[config.mk]
export PLATFORM = asap7
export DESIGN_NAME = sort6_seq_ctrl
export DESIGN_NICKNAME = d
export VERILOG_FILES = /design/src/rtl/sort6_seq_ctrl.sv
export SDC_FILE = /design/constraint.sdc
export NUM_CORES = 1
export LEC_CHECK = 0
export BUFFER_PORTS_ARGS = -buffer_cell BUFx2_ASAP7_75t_R
export CAP_MARGIN = 10
export CORE_MARGIN = 2
export CORE_UTILIZATION = 25
export CORNER = TC
export CTS_BUF_LIST = BUFx8_ASAP7_75t_R
export CTS_CLUSTER_SIZE = 40
export DETAILED_ROUTE_END_ITERATION = 7
export SLEW_MARGIN = 20
export SYNTH_ARGS = -nofsm -noshare
export SYNTH_HDL_FRONTEND = slang
export SYNTH_HIERARCHICAL = 1
export SYNTH_MINIMUM_KEEP_SIZE = 0
export SYNTH_SLANG_ARGS = --single-unit
[constraint.sdc]
# times in ps, capacitances in fF
create_clock -name clk -period 2080 [get_ports clk]
set_input_delay 104 -clock clk [delete_from_list [all_inputs] [get_ports clk]]
set_output_delay 104 -clock clk [all_outputs]
set_load 1 [all_outputs]
[src/rtl/sort6_seq_ctrl.sv]
// sort6_seq_ctrl: loads six bytes one at a time, then runs one compare-exchange
// pass per clock until the bytes are sorted, then streams them out smallest first.

// One compare-exchange cell of the pass network. The larger value moves on as
// the carry. Equal values are not swapped, which keeps the sort stable.
module sort6_cx_cell #(
    parameter int W = 8
) (
    input  logic [W-1:0] c_in,
    input  logic [W-1:0] e,
    output logic [W-1:0] lo,
    output logic [W-1:0] c_out,
    output logic         swap
);
    // A swap happens only when the carry is strictly greater than the element
    always_comb begin
        swap  = (c_in > e);
        lo    = swap ? e : c_in;
        c_out = swap ? c_in : e;
    end
endmodule

module sort6_seq_ctrl #(
    parameter int W        = 8,
    parameter int N        = 6,
    parameter int MAX_PASS = 5
) (
    input  logic         clk,
    input  logic         rst_n,
    input  logic         in_valid,
    output logic         in_ready,
    input  logic [W-1:0] in_data,
    output logic         out_valid,
    input  logic         out_ready,
    output logic [W-1:0] out_data,
    output logic         out_last,
    output logic         busy,
    output logic [2:0]   pass_cnt
);
    typedef enum logic [1:0] {LOAD, SORT, DRAIN} state_t;

    localparam logic [2:0] LAST_IDX = 3'(N - 1);
    localparam logic [2:0] PASS_LIM = 3'(MAX_PASS);

    state_t                  state, state_nxt;
    logic [2:0]              idx;
    logic [N-1:0][W-1:0]     e_q;
    logic [N-1:0][W-1:0]     pass_e;
    logic [N-1:0][W-1:0]     carry;
    logic [N-2:0]            swp;
    logic                    any_swap;
    logic [2:0]              pass_nxt;
    logic                    in_fire, out_fire;

    // Pass network: carry chain of N-1 cells, carry starts from lane 0
    assign carry[0] = e_q[0];
    for (genvar k = 1; k < N; k++) begin : g_cell
        sort6_cx_cell #(.W(W)) u_cell (
            .c_in  (carry[k-1]),
            .e     (e_q[k]),
            .lo    (pass_e[k-1]),
            .c_out (carry[k]),
            .swap  (swp[k-1])
        );
    end
    assign pass_e[N-1] = carry[N-1];
    assign any_swap    = |swp;
    assign pass_nxt    = pass_cnt + 3'd1;

    // Handshake outputs decode straight from state so reset clears them at once
    always_comb begin
        in_ready  = 1'b0;
        out_valid = 1'b0;
        out_data  = '0;
        out_last  = 1'b0;
        busy      = 1'b0;
        state_nxt = state;
        unique case (state)
            LOAD: begin
                in_ready = 1'b1;
                if (in_valid && idx == LAST_IDX) state_nxt = SORT;
            end
            SORT: begin
                busy = 1'b1;
                if (!any_swap || pass_nxt == PASS_LIM) state_nxt = DRAIN;
            end
            DRAIN: begin
                busy      = 1'b1;
                out_valid = 1'b1;
                out_data  = e_q[idx];
                out_last  = (idx == LAST_IDX);
                if (out_ready && idx == LAST_IDX) state_nxt = LOAD;
            end
            default: state_nxt = LOAD;
        endcase
    end

    assign in_fire  = in_valid && in_ready;
    assign out_fire = out_valid && out_ready;

    // State register
    always_ff @(posedge clk or negedge rst_n) begin
        if (!rst_n) state <= LOAD;
        else        state <= state_nxt;
    end

    // Element store, index and pass counter
    always_ff @(posedge clk or negedge rst_n) begin
        if (!rst_n) begin
            e_q      <= '0;
            idx      <= '0;
            pass_cnt <= '0;
        end else begin
            unique case (state)
                LOAD: if (in_fire) begin
                    e_q[idx] <= in_data;
                    if (idx == LAST_IDX) begin
                        idx      <= '0;
                        pass_cnt <= '0;
                    end else begin
                        idx <= idx + 3'd1;
                    end
                end
                SORT: begin
                    e_q      <= pass_e;
                    pass_cnt <= pass_nxt;
                end
                DRAIN: if (out_fire) begin
                    idx <= (idx == LAST_IDX) ? 3'd0 : idx + 3'd1;
                end
                default: idx <= '0;
            endcase
        end
    end
endmodule

==> results of run 1 <==
==> sequential cells by signal, summed over array words and instances (netlist names) <==
register	count
e_q	40
carry	8
idx	3
pass_cnt	3
state	2
==> through the flow <==
step | setup slack, ps | utilization [%] | cell area (um2) | std cells | hold WS, ps
global placement | 687 | 25.9 | 93.0 | 902 | 58.0
CTS | 670 | 26.2 | 94.2 | 910 | 57.6
finish | 660 | 26.2 | 94.2 | 910 | 57.5
detailed placement | 673 | 25.9 | 93.0 | 902 | 58.1
global route | 622 | 26.2 | 94.2 | 910 | 58.7
floorplan | 752 | - | 93.3 | 785 | 56.1
==> kinds of logic (layout without fill, tap and decap cells) <==
kind of cell,count (synthesis),after routing,share of synthesized area [%]
buf+inv,173,158,13.1
other cells,1,56,0.0481
flops,56,56,23.3
xor+xnor,30,30,5.29
simple gates,140,140,14.7
compound gates,330,330,43.6
==> per-layer routing <==
metal | vias up | GRT usage, % | wire length (um) | share of wire [%]
M4 | 34 | 1.11 | 166 | 7.7
M7 | - | 0 | 0 | 0
M5 | 0 | 0.814 | 45 | 2.1
M2 | 3936 | 11.9 | 911 | 42
M3 | 300 | 9.22 | 1030 | 48
M1 | 2568 | - | - | -
M6 | 0 | 0 | 0 | 0
==> worst register-to-register path, delay by kind of cell, from the launching register on <==
kind                   cells  stage delay (ps)
buffers and inverters      1               34
flip-flops                 1               73
XOR/XNOR                   5              151
AND/OR/NAND/NOR           12              487
AO/OA/AOI/OAI             14              669
==> final cells by class <==
| class | instances | area (um2) |
|---|---|---|
| clock buffer | 5 | 0.875 |
| clock inverter | 3 | 0.277 |
| fill | 1606 | 265 |
| inverter | 122 | 5.42 |
| multi-input combinational | 500 | 57.8 |
| sequential | 56 | 21.2 |
| tap | 140 | 4.08 |
| tie | 56 | 2.45 |
| timing repair buffer | 28 | 2.07 |
==> worst max-delay path by stage <==
stage                              from              endpoint  slack (ps)
floorplan           e_q[14]$_DFFE_PN0P_   e_q[45]$_DFFE_PN0P_         752
global placement    e_q[14]$_DFFE_PN0P_  state[0]$_DFFE_PN0P_         687
detailed placement  e_q[14]$_DFFE_PN0P_  state[0]$_DFFE_PN0P_         673
CTS                 e_q[14]$_DFFE_PN0P_   e_q[34]$_DFFE_PN0P_         670
global route        e_q[14]$_DFFE_PN0P_  state[1]$_DFFE_PN0P_         622
finish              e_q[14]$_DFFE_PN0P_  state[0]$_DFFE_PN0P_         660
==> layout by cell type (no fill, tap or decap), types with 20 or more instances in the layout <==
master	count
BUFx2	26
NOR2x1	33
XNOR2x2	20
NAND2x1	49
TIEHIx1	56
AO21x1	105
INVx1	119
AOI21x1	33
OA21x2	78
AOI221x1	31
DFFASRHQNx1	56
==> summary.md, run 1 <==
| Metric | Value |
|---|---|
| Max Buffers Root-to-Sink | 2 |
| RR Endpoint | state[0]$_DFFE_PN0P_ |
| IO buf count | 26 |
| Top post-synthesis cells by area | DFFASRHQNx1 23%, AO21x1 10%, OA21x2 8.8% |
| CP max stage delay | 74 ps |
| Worst skew pair latency | 53 ps |
| PostCTS Resize Cnt | 0 |
| Clock-pin slew on the worst setup and hold paths | 21 ps |
| Internal reg-to-reg setup slack | 660 ps |
| Share of the clock period used by the worst path after layout | 68.2% |
| H-tree levels | 2 |
| I/O pin count | 27 |
| Worst Skew | 4.00 ps |
| Ys async rst share | 100% |
| Post CTS Setup Buffer Count | 0 |
| CP Class | flop to flop |
| Vias in the first global route | 6042 |
| GPL Wtd Cong | 0.573 |
| Total GRT Usage | 4.76% |
| WL final | 2150 um |
| Most common cell in the netlist | INVx1 |
| Die W | 23.1 um |
| Reg2reg path depth | 32 |
| Routed Antenna Nets | 0 |
| Hold Path Class | flop to flop |
| Rel. slew slack | 26.9% |
| Dpl hpwl | 1590 um |
| Crit path capture type | flop |
| Residual DRC | 0 |
| Final setup viols | 0 |
| Synth cell count leaders | 119 x INVx1, 105 x AO21x1, 78 x OA21x2, 56 x DFFASRHQNx1, 49 x NAND2x1 |
| Cell taking the most area after synthesis | DFFASRHQNx1 |
| RSZ-0062 raised after global routing | false |
| Status | complete, no violations |
| Cell area after technology mapping | 90.9 um2 |
| DIE AREA | 532 um2 |
| R2r startpoint | e_q[14]$_DFFE_PN0P_ |
| Area Growth Syn to Fin | 3.56% |
| Ant. Diodes | 0 |
| Top_reg_cell synth | DFFASRHQNx1 |
| Worst slew pin tran | 234 ps |
| Top cell type's share of synthesized area | 23.3% |
| Slowest CP cell | DFFASRHQNx1 |
| Hold depth | 1 |
| DRT iter0 DRCs | 208 |
| WL per Instance | 2.36 um |
| Max-cap violations | 0 |
| Pin count of the biggest net entering global routing | 57 |
| Grt ovf | 0 |
| Final Critical Period | 1420 ps |
| CTS Hold Bufs | 0 |
| CTS buffer count | 5 |
| TritonCTS clock tree | done |
| Crit-path max FO | 19 |
| Post-synthesis sequential area ratio | 23.3% |
| Fraction of layout cells with a size suffix above 1 | 30.6% |
| Global-route wire length before repair | 3290 um |
| CP Launch Type | flop |
| Core Area | 359 um2 |
| Final hold violations | 0 |
| Worst EP required | 2127 ps |
| Setup TNS | 0 ps |
| Yosys cell types | 42 |
| Critical path's top delay family | compound AO/OA/AOI/OAI gates |
| Slew Limit Fails | 0 |
| Die height | 23.1 um |
| CP bufs+invs | 1 |
| CP arrival | 1466 ps |
| Routed via count | 6838 |
| Worst hold endpoint | e_q[28]$_DFFE_PN0P_ |
| Yosys synthesis warning count | 37 |
| F_max | 704 MHz |
| Hold Path Origin | e_q[28]$_DFFE_PN0P_ |
| Syn avg cell area | 0.125 um2 |
| Yosys reg bits | 56 |
| Clock tree sinks | 56 |
| Vias/cell | 7.51 |
| Clock root cell | BUFx8 |
| Initial Utilization | 25.3% |
| # nets final | 781 |
| Pre-antenna DRT Iters | 4 |
| Cell Rows | 70 |
| CP Depth | 32 |
| Mapped Cells | 730 |
Power of run 1 is not shown: default switching activity piles up to over one toggle a cycle in this logic, so the estimate is an artifact.
==> run 2, diff against run 1 <==
==> constraint.sdc (replaced) <==
# times in ps, capacitances in fF
create_clock -name clk -period 1332 [get_ports clk]
set_input_delay 66.6 -clock clk [delete_from_list [all_inputs] [get_ports clk]]
set_output_delay 66.6 -clock clk [all_outputs]
set_load 1 [all_outputs]
==> run 2 against run 1 <==
Non-clock buffer count increased by 6. Cell area increased by 0.54%. Wire length about the same. Clock skew decreased by 0.29 ps. Highest routed layer unchanged. Fmax increased by 9.1%.
==> summary.md, run 2 (synthesis gave the netlist of run 1 again) <==
| Metric | Value |
|---|---|
| H-tree levels | 2 (unchanged) |
| Vias/cell | 7.59 (+0.94%) |
| Worst slew pin tran | 235 ps (+1.49 ps) |
| Status | complete, no violations |
| Core Util, Final | 26.4% (+0.14 points) |
| # nets final | 788 (+0.90%) |
| Pin count of the biggest net entering global routing | 57 (unchanged) |
| Multi-input logic area | 57.9 um2 (+0.20%) |
| Vias in the first global route | 5942 (-1.7%) |
| Fill cells | 1587 (-1.2%) |
| Residual DRC | 0 (unchanged) |
| Final Critical Period | 1301 ps (-119 ps) |
| Cell Rows | 70 (unchanged) |
| Post CTS Setup Buffer Count | 0 (unchanged) |
| WL final | 2150 um (about the same) |
| Hold WS | 42.3 ps (-15.2 ps) |
| CP arrival | 1331 ps (-135 ps) |
| Fraction of layout cells with a size suffix above 1 | 31.3% (+0.67 points) |
| Reg with most FFs | e_q |
| Most common cell after layout, fill and taps aside | INVx1 |
| CTS buffer count | 5 (unchanged) |
| Storage element area | 21.2 um2 (unchanged) |
| Max-cap violations | 0 (unchanged) |
| Worst skew pair latency | 53 ps (about the same) |
| Grt ovf | 0 (unchanged) |
| CP max stage delay | 73 ps (about the same) |
| CP Launch Type | flop |
| Area Growth Syn to Fin | 4.12% |
| Worst Skew | 3.71 ps (-0.287 ps) |
| Hold Path Class | primary input to flop |
| Design Area, Final | 94.7 um2 (+0.54%) |
| F_max | 769 MHz (+9.1%) |
| DIE AREA | 532 um2 (unchanged) |
| TritonCTS clock tree | done |
| Die W | 23.1 um (unchanged) |
| Core Area | 359 um2 (unchanged) |
| Max reg flops | 40 (unchanged) |
| Routed Antenna Nets | 0 (unchanged) |
| M3 WL post-DR | 1030 um (about the same) |
| Initial Utilization | 25.3% (unchanged) |
| Max Buffers Root-to-Sink | 2 (unchanged) |
| RSZ-0062 raised after global routing | false |
| Slew Limit Fails | 0 (unchanged) |
| GPL Wtd Cong | 0.577 (+0.61%) |
| Setup TNS | 0 ps (unchanged) |
| Crit path capture type | flop |
| DRT iter0 DRCs | 202 (-2.9%) |
| Rel. slew slack | 26.4% (-0.46 points) |
| M4 wire len | 169 um (+1.8%) |
| I/O pin count | 27 (unchanged) |
| Pre-antenna DRT Iters | 4 (unchanged) |
| Wl on M2 | 922 um (+1.2%) |
| Global-route wire length before repair | 3290 um (-0.21%) |
| Worst path most repeated cell | AO21x1 |
| Clock root cell | BUFx8 |
| Dpl hpwl | 1590 um (-0.46%) |
| Ant. Diodes | 0 (unchanged) |
| Slowest CP cell | DFFASRHQNx1 |
| WL per Instance | 2.35 um (-0.56%) |
| Total GRT Usage | 4.74% (-0.024 points) |
| Final hold violations | 0 (unchanged) |
| Share of the clock period used by the worst path after layout | 97.7% (+29 points) |
| Die height | 23.1 um (unchanged) |
| Crit-path max FO | 20 (+1) |
| Final setup viols | 0 (unchanged) |
| DP Area | 93.5 um2 (+0.56%) |
| Commonest non-fill, non-tap cells in the layout | 119 x INVx1, 105 x AO21x1, 78 x OA21x2, 56 x DFFASRHQNx1, 56 x TIEHIx1 |
| Clock tree sinks | 56 (unchanged) |
| Worst EP required | 1363 ps (-764 ps) |
| Clock-pin slew on the worst setup and hold paths | 21 ps (about the same) |
| IO buf count | 26 (unchanged) |
| CP Class | flop to flop |
| Routed via count | 6948 (+1.6%) |
## run 2: cell types whose count changed in the layout (fill, tap and decap cells not counted), sizes merged
| cell | change |
|---|---|
| BUF | +6 |
| INV | -1 |
| NOR2 | +1 |
## run 2: worst paths after layout
| check | cells past startpoint | slack (ps) | endpoint | from |
|---|---|---|---|---|
| worst max-delay path | 33 | 31 | e_q[34]$_DFFE_PN0P_ | e_q[14]$_DFFE_PN0P_ |
| worst min-delay path | 3 | 42 | state[1]$_DFFE_PN0P_ | out_ready |
| worst max register to register | 33 | 31 | e_q[34]$_DFFE_PN0P_ | e_q[14]$_DFFE_PN0P_ |
| worst min register to register | 1 | 57 | e_q[27]$_DFFE_PN0P_ | e_q[27]$_DFFE_PN0P_ |
| max in group asynchronous | 2 | 1222 | e_q[37]$_DFFE_PN0P_ | rst_n |
| min in group asynchronous | 2 | 53 | carry[1]$_DFFE_PN0P_ | rst_n |
## run 2: layout make-up
cell class	count	area share (%)
Inverter	122	5.73
Clock inverter	2	0.154
Clock buffer	5	0.924
Tap cell	140	4.31
Tie cell	56	2.59
Timing Repair Buffer	34	2.74
Multi-Input combinational cell	501	61.1
Sequential cell	56	22.4
## run 2: per-stage QoR
step,instances,worst slack (ps)
finish,916,31.2
global route,916,0.285
CTS,915,19.5
detailed placement,908,23.9
global placement,908,33.0
floorplan,785,3.70
## run 2: routing by layer
metal	vias up	global-route usage [%]	part of all wire, %
M2	3974	12.1	43
M3	363	9.27	48
M7	-	0	0
M1	2582	-	-
M4	29	0.891	7.8
M5	0	0.620	1.6
M6	0	0	0
## run 2: what timing repair did
| item | CTS | global route |
|---|---|---|
| resized for setup | 0 | 2 |
| hold buffers | 0 | 0 |
| endpoints found under the setup margin | 0 | 12 |
| endpoints found under the hold margin | 0 | 0 |
## run 2: worst max-delay path: cells and delay by family, from the launching register on
family,cells,cell delay [ps]
xor gates and xnor gates,5,159
and+or+nand+nor,10,344
buffers and inverters,1,33
AOI/OAI and AO/OA,17,661
DFF,1,73
Power of run 2 is left out for the same reason.
==> run 3, diff against run 2 <==
--- a/config.mk
+++ b/config.mk
@@ -5,6 +5,7 @@
 export SDC_FILE = /design/constraint.sdc
 export NUM_CORES = 1
 export LEC_CHECK = 0
+export ABC_AREA = 1
 export BUFFER_PORTS_ARGS = -buffer_cell BUFx2_ASAP7_75t_R
 export CAP_MARGIN = 10
 export CORE_MARGIN = 2
==> run 3 against run 2 <==
Core utilization is essentially flat. Wire length up 19%. Worst setup slack gained 50 ps. Via count grew 15%. Flip-flop and latch count is the same. Synthesized area increased by 28%. Critical path depth up 8. Cell area rose by 28%. Count of clock-buffer cells in the layout is the same. Global-route usage increased by 0.053 points. Critical endpoint is now e_q[37]$_DFFE_PN0P_.
==> summary.md, run 3 <==
| Metric | Value |
|---|---|
| Routed via count | 7974 (+15%) |
| Max reg flops | 40 (unchanged) |
| Reg with most FFs | e_q |
| Syn avg cell area | 0.123 um2 (-1.5%) |
| F_max | 800 MHz (+4.0%) |
| WL per Instance | 2.22 um (-5.6%) |
| Core Area | 460 um2 (+28%) |
| Crit path capture type | flop |
| Share of the clock period used by the worst path after layout | 93.9% (-3.8 points) |
| Yosys synthesis warning count | 37 (unchanged) |
| Clock-pin slew on the worst setup and hold paths | 23 ps (+2 ps) |
| WL final | 2560 um (+19%) |
| Cell area after technology mapping | 117 um2 (+28%) |
| Area Growth Syn to Fin | 3.61% |
| Vias/cell | 6.90 (-9.0%) |
| Cell taking the most area after synthesis | DFFASRHQNx1 |
| GPL Wtd Cong | 0.556 (-3.7%) |
| Most common cell after layout, fill and taps aside | OAI21x1 |
| Global-route wire length before repair | 4050 um (+23%) |
| CTS buffer count | 5 (unchanged) |
| Worst Skew | 4.79 ps (+1.08 ps) |
| Rel. slew slack | 23.4% (-3.0 points) |
| Top_reg_cell synth | DFFASRHQNx1 |
| Vias in the first global route | 7291 (+23%) |
| Largest family of logic cells by synthesized area | compound AO/OA/AOI/OAI gates |
| Post-synthesis simple-gate area fraction | 30.7% (+16 points) |
| Die W | 25.6 um (+11%) |
| Worst skew pair latency | 54 ps (+2 ps) |
| Cell Rows | 79 (+13%) |
| Xor/xnor share of the synthesized area | 5.06% (-0.23 points) |
| Clock tree sinks | 56 (unchanged) |
| Final hold violations | 0 (unchanged) |
| PostCTS Resize Cnt | 0 (unchanged) |
| Ant. Diodes | 0 (unchanged) |
| Clock root cell | BUFx8 |
| # nets final | 1008 (+28%) |
| Max-cap violations | 0 (unchanged) |
| Slowest CP cell | DFFASRHQNx1 |
| Synth cell count leaders | 147 x OAI21x1, 128 x INVx1, 102 x NAND2x1, 97 x AOI21x1, 66 x NOR2x1 |
| Commonest non-fill, non-tap cells in the layout | 147 x OAI21x1, 127 x INVx1, 102 x NAND2x1, 97 x AOI21x1, 66 x NOR2x1 |
| H-tree levels | 2 (unchanged) |
| Slew Limit Fails | 0 (unchanged) |
| CP Class | flop to flop |
| Yosys cell types | 32 (-24%) |
| Adder-cell area share of the yosys netlist | 0% (unchanged) |
| Mapped Cells | 952 (+30%) |
| DIE AREA | 656 um2 (+23%) |
| Yosys reg bits | 56 (unchanged) |
| CP arrival | 1285 ps (-47 ps) |
| Pin count of the biggest net entering global routing | 57 (unchanged) |
| Residual DRC | 0 (unchanged) |
| Initial Utilization | 25.4% (+0.094 points) |
| Worst EP required | 1366 ps (+3 ps) |
| Fraction of layout cells with a size suffix above 1 | 19.2% (-12 points) |
| Max Buffers Root-to-Sink | 2 (unchanged) |
| Total GRT Usage | 4.79% (+0.053 points) |
| TritonCTS clock tree | done |
| CP Launch Type | flop |
| Die height | 25.6 um (+11%) |
| Crit-path max FO | 13 (-35%) |
| DRT iter0 DRCs | 114 (-44%) |
| RSZ-0062 raised after global routing | false |
| Final Critical Period | 1251 ps (-50.0 ps) |
| Hold Path Class | primary input to async pin |
| Top post-synthesis cells by area | DFFASRHQNx1 18%, OAI21x1 15%, AOI21x1 9.7% |
| Fill cells | 2048 (+29%) |
| Top cell type's share of synthesized area | 18.2% (-5.2 points) |
| Dpl hpwl | 2040 um (+29%) |
| Post-synthesis sequential area ratio | 18.2% (-5.2 points) |
| Pre-antenna DRT Iters | 4 (unchanged) |
| Grt ovf | 0 (unchanged) |
| Final setup viols | 0 (unchanged) |
| Status | complete, no violations |
| Ys async rst share | 100% (unchanged) |
| Worst slew pin tran | 245 ps (+9.70 ps) |
| CP max stage delay | 65 ps (-8 ps) |
| IO buf count | 26 (unchanged) |
| Compound-Gate Fraction of Synth Area | 33.0% (-11 points) |
| I/O pin count | 27 (unchanged) |
| Routed Antenna Nets | 0 (unchanged) |
| Most common cell in the netlist | OAI21x1 |
| Setup TNS | 0 ps (unchanged) |
==> run 3: cell count changes in the layout (fill, tap and decap cells not counted), sizes merged, moves of 19 or more <==
cell	previous run	this run
AOI22	5	47
AO21	115	7
INV	124	162
NOR2	39	69
AND2	20	43
AOI221	31	0
OAI21	4	147
NAND2	49	147
AO32	19	0
AOI21	33	97
OA21	78	0
NAND3	0	54
==> run 3: final cells by class <==
| cell class | count | area [um2] | area share (%) |
|---|---|---|---|
| clock buffer | 5 | 0.875 | 0.723 |
| clock inverter | 3 | 0.525 | 0.434 |
| inverter | 160 | 7.52 | 6.22 |
| multi-input combinational | 674 | 80.3 | 66.4 |
| sequential | 56 | 21.2 | 17.6 |
| tap | 158 | 4.61 | 3.81 |
| tie | 56 | 2.45 | 2.03 |
| timing repair buffer | 43 | 3.44 | 2.84 |
==> run 3: repair_timing <==
item | in CTS | in global routing
setup buffers | 0 | 5
hold buffers | 0 | 0
endpoints found under the setup margin | 0 | 1
==> run 3: stage by stage <==
stage	hold WS (ps)	instances	setup WS, ps	instance area (um2)	util (%)
after global placement	65.5	1142	85.9	119	25.9
after floorplan	45.4	1007	311	119	-
final	48.7	1155	81.2	121	26.3
after CTS	55.9	1150	61.9	120	26.2
after global routing	55.9	1155	20.4	121	26.3
after detailed placement	66.4	1142	68.4	119	25.9
==> run 3: kinds of logic after synthesis <==
logic type,Yosys count
AND/OR/NAND/NOR,325
other,1
buffers and inverters,221
XOR/XNOR,35
AO/OA/AOI/OAI,314
flip-flops,56
==> run 3: final timing paths <==
path | from | slack [ps] | end | cells after the start
worst min register to register | pass_cnt[2]$_DFFE_PN0P_ | 67 | pass_cnt[2]$_DFFE_PN0P_ | 1
worst max register to register | e_q[11]$_DFFE_PN0P_ | 81 | e_q[37]$_DFFE_PN0P_ | 41
min in group clk | pass_cnt[2]$_DFFE_PN0P_ | 67 | pass_cnt[2]$_DFFE_PN0P_ | 1
worst min-delay path | rst_n | 49 | carry[1]$_DFFE_PN0P_ | 2
max in group asynchronous | rst_n | 1231 | e_q[17]$_DFFE_PN0P_ | 2
worst max-delay path | e_q[11]$_DFFE_PN0P_ | 81 | e_q[37]$_DFFE_PN0P_ | 41
==> run 3: worst max-delay path: cells and delay by family (launching register included) <==
family          cells  cell delay, ps
compound gates     11             300
xor+xnor            4             145
buf+inv             9             299
flops               1              65
simple gates       17             399
==> run 3: metal layers <==
metal | vias up | wire length [um] | GRT usage [%]
M1 | 3080 | - | -
M2 | 4527 | 1090 | 12.1
M3 | 342 | 1260 | 9.61
M4 | 25 | 187 | 0.998
M5 | 0 | 28 | 0.474
M6 | 0 | 0 | 0
M7 | - | 0 | 0
Power of run 3 is left out for the same reason.
